[src/rtl/edl_pkg.sv]
// Shared types and constants for the clocked error-detecting-latch token controller.
package edl_pkg;

    typedef enum logic [2:0] {
        S_IDLE,
        S_CAPTURE,
        S_DELAY,
        S_SAMPLE,
        S_RECOVER,
        S_OUT
    } edl_state_t;

    localparam int unsigned EDL_BORROW = 0;
    localparam int unsigned EDL_REPLAY = 1;

    // Bits needed to hold values 0..v (at least one bit).
    function automatic int unsigned edl_bits(input int unsigned v);
        return (v < 2) ? 1 : $clog2(v + 1);
    endfunction

endpackage

[src/rtl/edl_window_cnt.sv]
// Loadable down-counter timing the DELAY, SAMPLE and RECOVER windows.
module edl_window_cnt #(
    parameter int unsigned W = 2
) (
    input  logic         clk,
    input  logic         rst,
    input  logic         load,
    input  logic [W-1:0] load_val,
    output logic         done_c
);

    logic [W-1:0] cnt_q;
    logic [W-1:0] cnt_d;

    always_comb begin
        cnt_d = cnt_q;
        if (load) begin
            cnt_d = load_val;
        end else if (cnt_q != '0) begin
            cnt_d = cnt_q - W'(1);
        end
    end

    always_ff @(posedge clk or posedge rst) begin
        if (rst) begin
            cnt_q <= '0;
        end else begin
            cnt_q <= cnt_d;
        end
    end

    assign done_c = (cnt_q == '0);

endmodule

[src/rtl/edl_token_ctrl_sync.sv]
// Clocked token controller for a timing-resilient pipeline stage: capture, delay,
// error-sample window, then borrow (stretch) or replay on error, with error statistics.
module edl_token_ctrl_sync
    import edl_pkg::*;
#(
    parameter int unsigned LANES       = 4,
    parameter int unsigned DELAY_B     = 3,
    parameter int unsigned DELAY_E     = 2,
    parameter int unsigned MODE        = 0,
    parameter int unsigned RECOVER_CYC = 2,
    parameter int unsigned MAX_RETRY   = 3,
    parameter int unsigned CNT_W       = 8
) (
    input  logic             clk,
    input  logic             rst,
    input  logic             l_req,
    output logic             l_ack,
    output logic             r_req,
    input  logic             r_ack,
    output logic             latch_en,
    output logic             sample,
    input  logic [LANES-1:0] err,
    output logic             err_any,
    output logic             recover,
    output logic [CNT_W-1:0] err_cnt,
    output logic             fatal,
    output logic             busy
);

    // Counter reload values are window length minus one: done fires on the last cycle.
    localparam int unsigned DLY_LD = (DELAY_B > 0) ? DELAY_B - 1 : 0;
    localparam int unsigned SMP_LD = DELAY_E - 1;
    localparam int unsigned REC_LD = RECOVER_CYC - 1;
    localparam int unsigned MAX_A  = (DLY_LD > SMP_LD) ? DLY_LD : SMP_LD;
    localparam int unsigned MAX_LD = (MAX_A > REC_LD) ? MAX_A : REC_LD;
    localparam int unsigned CW     = edl_bits(MAX_LD);
    localparam int unsigned RW     = edl_bits(MAX_RETRY);

    edl_state_t       state_q, state_d;
    logic [RW-1:0]    retry_q, retry_d;
    logic             err_seen_q, err_seen_d;
    logic [CNT_W-1:0] err_cnt_q, err_cnt_d;
    logic             fatal_q, fatal_d;
    logic             err_any_q, err_any_d;
    logic             latch_en_q, sample_q, recover_q, r_req_q, busy_q;

    logic             cnt_load;
    logic [CW-1:0]    cnt_val;
    logic             cnt_done_c;
    logic             err_hit_c;

    edl_window_cnt #(.W(CW)) u_win (
        .clk      (clk),
        .rst      (rst),
        .load     (cnt_load),
        .load_val (cnt_val),
        .done_c   (cnt_done_c)
    );

    assign err_hit_c = err_seen_q | (|err);

    always_comb begin
        state_d    = state_q;
        retry_d    = retry_q;
        err_seen_d = err_seen_q;
        err_cnt_d  = err_cnt_q;
        fatal_d    = fatal_q;
        err_any_d  = 1'b0;
        cnt_load   = 1'b0;
        cnt_val    = '0;

        case (state_q)
            S_IDLE: begin
                if (l_req) begin
                    state_d = S_CAPTURE;
                    retry_d = '0;
                end
            end
            S_CAPTURE: begin
                cnt_load = 1'b1;
                if (DELAY_B == 0) begin
                    state_d = S_SAMPLE;
                    cnt_val = CW'(SMP_LD);
                end else begin
                    state_d = S_DELAY;
                    cnt_val = CW'(DLY_LD);
                end
            end
            S_DELAY: begin
                if (cnt_done_c) begin
                    state_d  = S_SAMPLE;
                    cnt_load = 1'b1;
                    cnt_val  = CW'(SMP_LD);
                end
            end
            S_SAMPLE: begin
                err_seen_d = err_hit_c;
                if (cnt_done_c) begin
                    if (err_hit_c) begin
                        err_any_d = 1'b1;
                        if (err_cnt_q != '1) begin
                            err_cnt_d = err_cnt_q + CNT_W'(1);
                        end
                        if (MODE == EDL_BORROW) begin
                            state_d  = S_RECOVER;
                            cnt_load = 1'b1;
                            cnt_val  = CW'(REC_LD);
                        end else if (MODE == EDL_REPLAY && retry_q < RW'(MAX_RETRY)) begin
                            state_d = S_CAPTURE;
                            retry_d = retry_q + RW'(1);
                        end else begin
                            state_d = S_OUT;
                            fatal_d = 1'b1;
                        end
                    end else begin
                        state_d = S_OUT;
                    end
                end
            end
            S_RECOVER: begin
                if (cnt_done_c) begin
                    state_d = S_OUT;
                end
            end
            S_OUT: begin
                if (r_ack) begin
                    if (l_req) begin
                        state_d = S_CAPTURE;
                        retry_d = '0;
                    end else begin
                        state_d = S_IDLE;
                    end
                end
            end
            default: state_d = S_IDLE;
        endcase

        if (state_d == S_CAPTURE) begin
            err_seen_d = 1'b0;
        end
    end

    // Outputs are decoded from the next state so they align with the state register.
    always_ff @(posedge clk or posedge rst) begin
        if (rst) begin
            state_q    <= S_IDLE;
            retry_q    <= '0;
            err_seen_q <= 1'b0;
            err_cnt_q  <= '0;
            fatal_q    <= 1'b0;
            err_any_q  <= 1'b0;
            latch_en_q <= 1'b0;
            sample_q   <= 1'b0;
            recover_q  <= 1'b0;
            r_req_q    <= 1'b0;
            busy_q     <= 1'b0;
        end else begin
            state_q    <= state_d;
            retry_q    <= retry_d;
            err_seen_q <= err_seen_d;
            err_cnt_q  <= err_cnt_d;
            fatal_q    <= fatal_d;
            err_any_q  <= err_any_d;
            latch_en_q <= (state_d == S_CAPTURE);
            sample_q   <= (state_d == S_SAMPLE);
            recover_q  <= (state_d == S_RECOVER);
            r_req_q    <= (state_d == S_OUT);
            busy_q     <= (state_d != S_IDLE);
        end
    end

    assign l_ack    = ~rst & ((state_q == S_IDLE) | ((state_q == S_OUT) & r_ack));
    assign r_req    = r_req_q;
    assign latch_en = latch_en_q;
    assign sample   = sample_q;
    assign recover  = recover_q;
    assign err_any  = err_any_q;
    assign err_cnt  = err_cnt_q;
    assign fatal    = fatal_q;
    assign busy     = busy_q;

endmodule

[config.mk]
export PLATFORM = ihp-sg13g2
export DESIGN_NAME = edl_token_ctrl_sync
export DESIGN_NICKNAME = d
export VERILOG_FILES = /design/src/rtl/edl_pkg.sv /design/src/rtl/edl_window_cnt.sv /design/src/rtl/edl_token_ctrl_sync.sv
export SDC_FILE = /design/constraint.sdc
export NUM_CORES = 1
export LEC_CHECK = 0
export BUFFER_PORTS_ARGS = -buffer_cell sg13g2_buf_2
export CORE_AREA = 20 20 83 86
export DETAILED_ROUTE_END_ITERATION = 10
export DIE_AREA = 0 0 103 106
export HOLD_SLACK_MARGIN = 0.03
export PLACE_DENSITY = 0.81
export SYNTH_ARGS = -nofsm -noshare
export SYNTH_HDL_FRONTEND = slang
export SYNTH_HIERARCHICAL = 1
export SYNTH_SLANG_ARGS = --single-unit
[constraint.sdc]
create_clock -name clk -period 0.85 [get_ports clk]
set_input_delay 0.0425 -clock clk [delete_from_list [all_inputs] [get_ports clk]]
set_output_delay 0.0425 -clock clk [all_outputs]
set_load 0.005 [all_outputs]
* Word-level counts from Yosys, hierarchy flattened *
Index checks and enable logic that the tools add are counted.

operators by class
  add/subtract/negate cells = 2
  equal/unequal tests = 10
  muxes and demuxes = 21
  bitwise logic cells = 5
  reduce and logical (&&, ||, !) cells = 8

operator list
  cell                                                                number
  3-bit case mux with 6 select lines                                  1
  3-bit two-way mux                                                   5
  3-bit == test, second input constant                                4
  1-bit two-way mux                                                   11
  3-bit by 2-bit == test with 1-bit output, second input constant     3
  8-bit by 1-bit adder with 8-bit output, second input constant       1
  8-bit inequality test, second input constant                        1
  3-bit by 1-bit == test with 1-bit output, second input constant     2
  2-bit case mux with 3 select lines                                  1
  2-bit nonzero test                                                  3
  2-bit two-way mux                                                   2
  4-bit AND reduction                                                 1
  4-bit OR reduction                                                  1
  3-bit zero test                                                     1
  1-bit case mux with 3 select lines                                  1
  3-bit nonzero test                                                  1
  1-bit AND                                                           2
  2-bit zero test                                                     1
  1-bit OR                                                            2
  2-bit by 1-bit subtractor with 2-bit output, second input constant  1
  1-bit NOT                                                           1

word-level totals
  flip-flop bits (word level) = 20
  output and inout port bits = 16
  word-level logic and storage cells = 56

* Depth between registers and ports, before layout *
  word-level depth = 7
  depth in mapped cells = 6
  depth with buffers taken out = 6

* Modules after synthesis *
Netlist, hierarchy kept.

modules (own cells, without submodules)
  module               times used  cells an instance  area each (µm²)  seq. area each (µm²)
  edl_token_ctrl_sync  1           92                 1,636.6          881.8
  edl_window_cnt       1           10                 159.7            98.0

* Least setup slack after synthesis *
OpenSTA, ideal clock, no wires.

  kind = register to register
  start = reg u_win.cnt_q[1]
  end = reg err_cnt_q[5] (netlist: err_cnt[5])
  library setup time = 0.119 ns
  data arrival time = 0.825 ns
  slack = -0.094 ns
  stages on the path, launching flop included = 6
  path buffers = 0
  clock period less this slack = 0.944 ns
  path through = dfrbpq_1 > nor2_1 > nand2_2 > nor2_2 > nand4_1 > mux2_1

on the way
  word-level cells in the longest chain between the ends = 2

ends and longest elaborated chain
  element                        RTL line                    source
  start, declared                edl_window_cnt.sv:12        logic [W-1:0] cnt_q;
  start signal, assigned         edl_window_cnt.sv:28        cnt_q <= cnt_d;
  2-bit zero test                edl_window_cnt.sv:32        assign done_c = (cnt_q == '0);
  via cnt_done_c                 edl_token_ctrl_sync.sv:49   logic cnt_done_c;
  4-bit AND reduction (no line)  -
  end signal, assigned           edl_token_ctrl_sync.sv:161  err_cnt_q <= err_cnt_d;
  end, declared                  edl_token_ctrl_sync.sv:42   logic [CNT_W-1:0] err_cnt_q, err_cnt_d;

The timed path passes the listed nets, and every way through them passes these cells.
A chain may end at the register's enable or synchronous reset.

* Worst setup path after layout *
  start = reg state_q[0]
  end = reg err_cnt_q[2] (netlist: err_cnt[2])

on the way
  word-level cells in the longest chain between the ends = 2

ends and longest elaborated chain
  element                                   RTL line                    source
  start, declared                           edl_token_ctrl_sync.sv:39   edl_state_t state_q, state_d;
  start signal, assigned                    edl_token_ctrl_sync.sv:158  state_q <= state_d;
  3-bit by 2-bit == test with 1-bit output  edl_token_ctrl_sync.sv:72   case (state_q)
  4-bit AND reduction (no line)             -

Every way passes these cells.

==> flow_summary.yaml <==
yosys:
  ys_seq_area_share_pct: 54.5
  yosysTopAreaCell: "dfrbpq_1"
  synth.distinct_cells: 27
  ys_seq_elements: 20
  synth_top_area_share_pct: 54.5
  yosys_warnings: 4
  synth_area_per_cell_um2: 17.6
  postSynthCellCount: 102
  synth_nets: 110
  synth_area_leaders: "dfrbpq_1 55%, mux2_1 7.1%, nand2_1 4.8%"
  syn_area_mm2: 0.00180
placed_design:
  place.gp.congestion: 0.524
  post-place-cells: 149
  portBuffers: 22
  hpwl_um: 2650
routing:
  drtAntennaViolNets: 0
  avgRoutedWirePerCell_um: 21.5
  first_pass_iters: 4
  drt_iter0_drc: 37
  totalWireLength_um: 3640
  drc: 0
  via_per_inst: 5.58
  via_count: 943
sta:
  holdWs_ps: 101
  hold_viol: 0
  fin_ws_ps: -133
  clock_skew_ps: 8.26
  drv_fanout: 0
  fin_crit_ps: 983
  setup_violations: 17
  finalCritPeriodShare_pct: 116
  worstMarginPinSlew_ps: 188
  relSlewSlack_pct: 92.5
  setup_tns_ps: -1210
  rsz0062_at_grt: "true"
  fmax_mhz: 1020
  final_max_slew_viol_count: 0
critical_path:
  cp_max_fo: 5
  crit_type: "reg -> reg"
  startpoint_type: "flop"
  cp-end-kind: "flop"
  critPathRequiredTime_ps: 920
  crit_arrival_ps: 1060
cells_and_area:
  drive_gt1_share_pct: 37.9
  final_cells: 169
  num_antenna_cells: 0
  final_nets: 176
  area_growth_pct: 35.9
die:
  pin_count: 24
  tap-cell-count: 0
  die_w_um: 103
  core-area_mm2: 0.00377
  die_y_um: 106
  rows: 16
  initial_core_util_pct: 47.6
  dieArea_mm2: 0.0109
flow_run:
  cap_violations: 0
clocking:
  clock-sinks: 20
  cts-buffers-inserted: 5
  tritoncts: "done"
  worstSkewPairLatency_ps: 190
  hold_buffers: 0
  clk_pin_slew_ps: 70
  clk_path_buf_depth: 2
  ctsRootBufferMaster: "buf_2"
  htreeDepth: 2
global_routing:
  grt_pass1_wl_um: 5800
  grt_pass1_vias: 921
  antenna_found_initial: 0
  globalRouteOverflowTotal: 0
  grt_max_degree: 9
  grt_usage_pct: 4.91
power:
  powerDensity_mw_per_mm2: 1430
  power.leakage_nw: 100
  irDropWorstVdd_v: 0.0128
min_path:
  holdCritPathClass: "in -> async"
status:
  failed_checks: "negative setup slack"
  status: "finished with violations"
worst max-delay path, cell delays in order (launching register included):
cell and delay (ps):
dfrbpq_2 220, buf_2 90, nand2_2 60, nor2_2 90
buf_2 110, nand4_1 130, mux2_1 170
where the power goes:
| group | internal, mW | switching (mW) |
|---|---|---|
| logic | 0.678 | 0.629 |
| registers | 1.70 | 0.132 |
| clock network | 0.156 | 0.202 |
flip-flops by register name (all words and copies together), names as in the netlist:
name and count:
sample 1, recover 1, busy 1, err_seen_q 1, r_req 1, err_any 1, u_win/cnt_q 2, err_cnt 8
state_q 3, latch_en 1
what timing repair did:
| item | CTS | global route |
|---|---|---|
| setup buffers | 8 | 6 |
| resized for setup | 14 | 9 |
| pin swaps | 7 | 9 |
| endpoints found under the setup margin | 15 | 17 |
metrics by stage:
stage / worst slack (ps) / util, % / power, mW / cell area (um^2)
after detailed placement: -91.7 / 58.0 / 2.89 / 2190
after global placement: -86.1 / 58.0 / 2.84 / 2190
after global routing: -195 / 64.7 / 3.70 / 2440
after floorplan: -40.2 / - / 2.41 / 1800
final: -133 / 64.7 / 3.50 / 2440
after CTS: -55.3 / 63.0 / 3.38 / 2380
cells by family (layout without fill, tap and decap cells):
kind of cell,Yosys count,in the layout,synth area share [%]
mux,7,7,7.07
flops,20,20,54.5
compound gates,12,12,6.06
other cells,1,1,0.404
buf+inv,10,77,4.65
simple gates,52,52,27.3
cell usage after synthesis:
master and n:
dfrbpq_1 20, nand2_1 12, a21oi_1 8, inv_1 7, mux2_1 7, nand2b_1 7, nand4_1 6, nor2_1 6
o21ai_1 4, or2_1 4, and2_1 3, nand3_1 3, and2_2 1, and4_1 1, buf_1 1, buf_4 1
buf_8 1, nand2_2 1, nand2b_2 1, nand3b_1 1, nor2_2 1, nor2b_1 1, nor3_1 1, nor4_1 1
nor4_2 1, or4_1 1, tielo 1
metal layers:
layer	share of wire, %	GRT usage [%]	wire [um]
Metal4	1.6	0	59
Metal5	0	0	0
Metal2	60	14.5	2190
Metal3	38	6.42	1390
area by class of cell:
class                           count  area, um^2
Fill cell                         185        1330
Sequential cell                    20         989
Multi-Input combinational cell     71         791
Timing Repair Buffer               62         544
Clock buffer                        8        67.1
Inverter                            7        41.7
Tie cell                            1        7.26
cells in the final DEF (no fill, tap or decap), drive strengths merged, types with 6 or more instances in the layout:
cell type	count
buf	70
dfrbpq	20
nand2	13
nand2b	8
a21oi	8
mux2	7
nor2	7
inv	7
nand4	6
worst paths after layout:
| check | from | to | slack (ps) | cells past startpoint |
|---|---|---|---|---|
| min | rst | u_win/cnt_q[1]$_DFFE_PP0P_ | 100 | 2 |
| min reg2reg | err_seen_q$_DFFE_PP0P_ | err_seen_q$_DFFE_PP0P_ | 340 | 2 |
| max | state_q[0]$_DFF_PP0_ | err_cnt[2]$_DFFE_PP0P_ | -130 | 6 |
| min in group clk | l_req | latch_en$_DFF_PP0_ | 100 | 4 |
| max in group asynchronous | rst | err_cnt[7]$_DFFE_PP0P_ | 480 | 3 |
| max reg2reg | state_q[0]$_DFF_PP0_ | err_cnt[2]$_DFFE_PP0P_ | -130 | 6 |
Power figures use the tool's default switching activity.
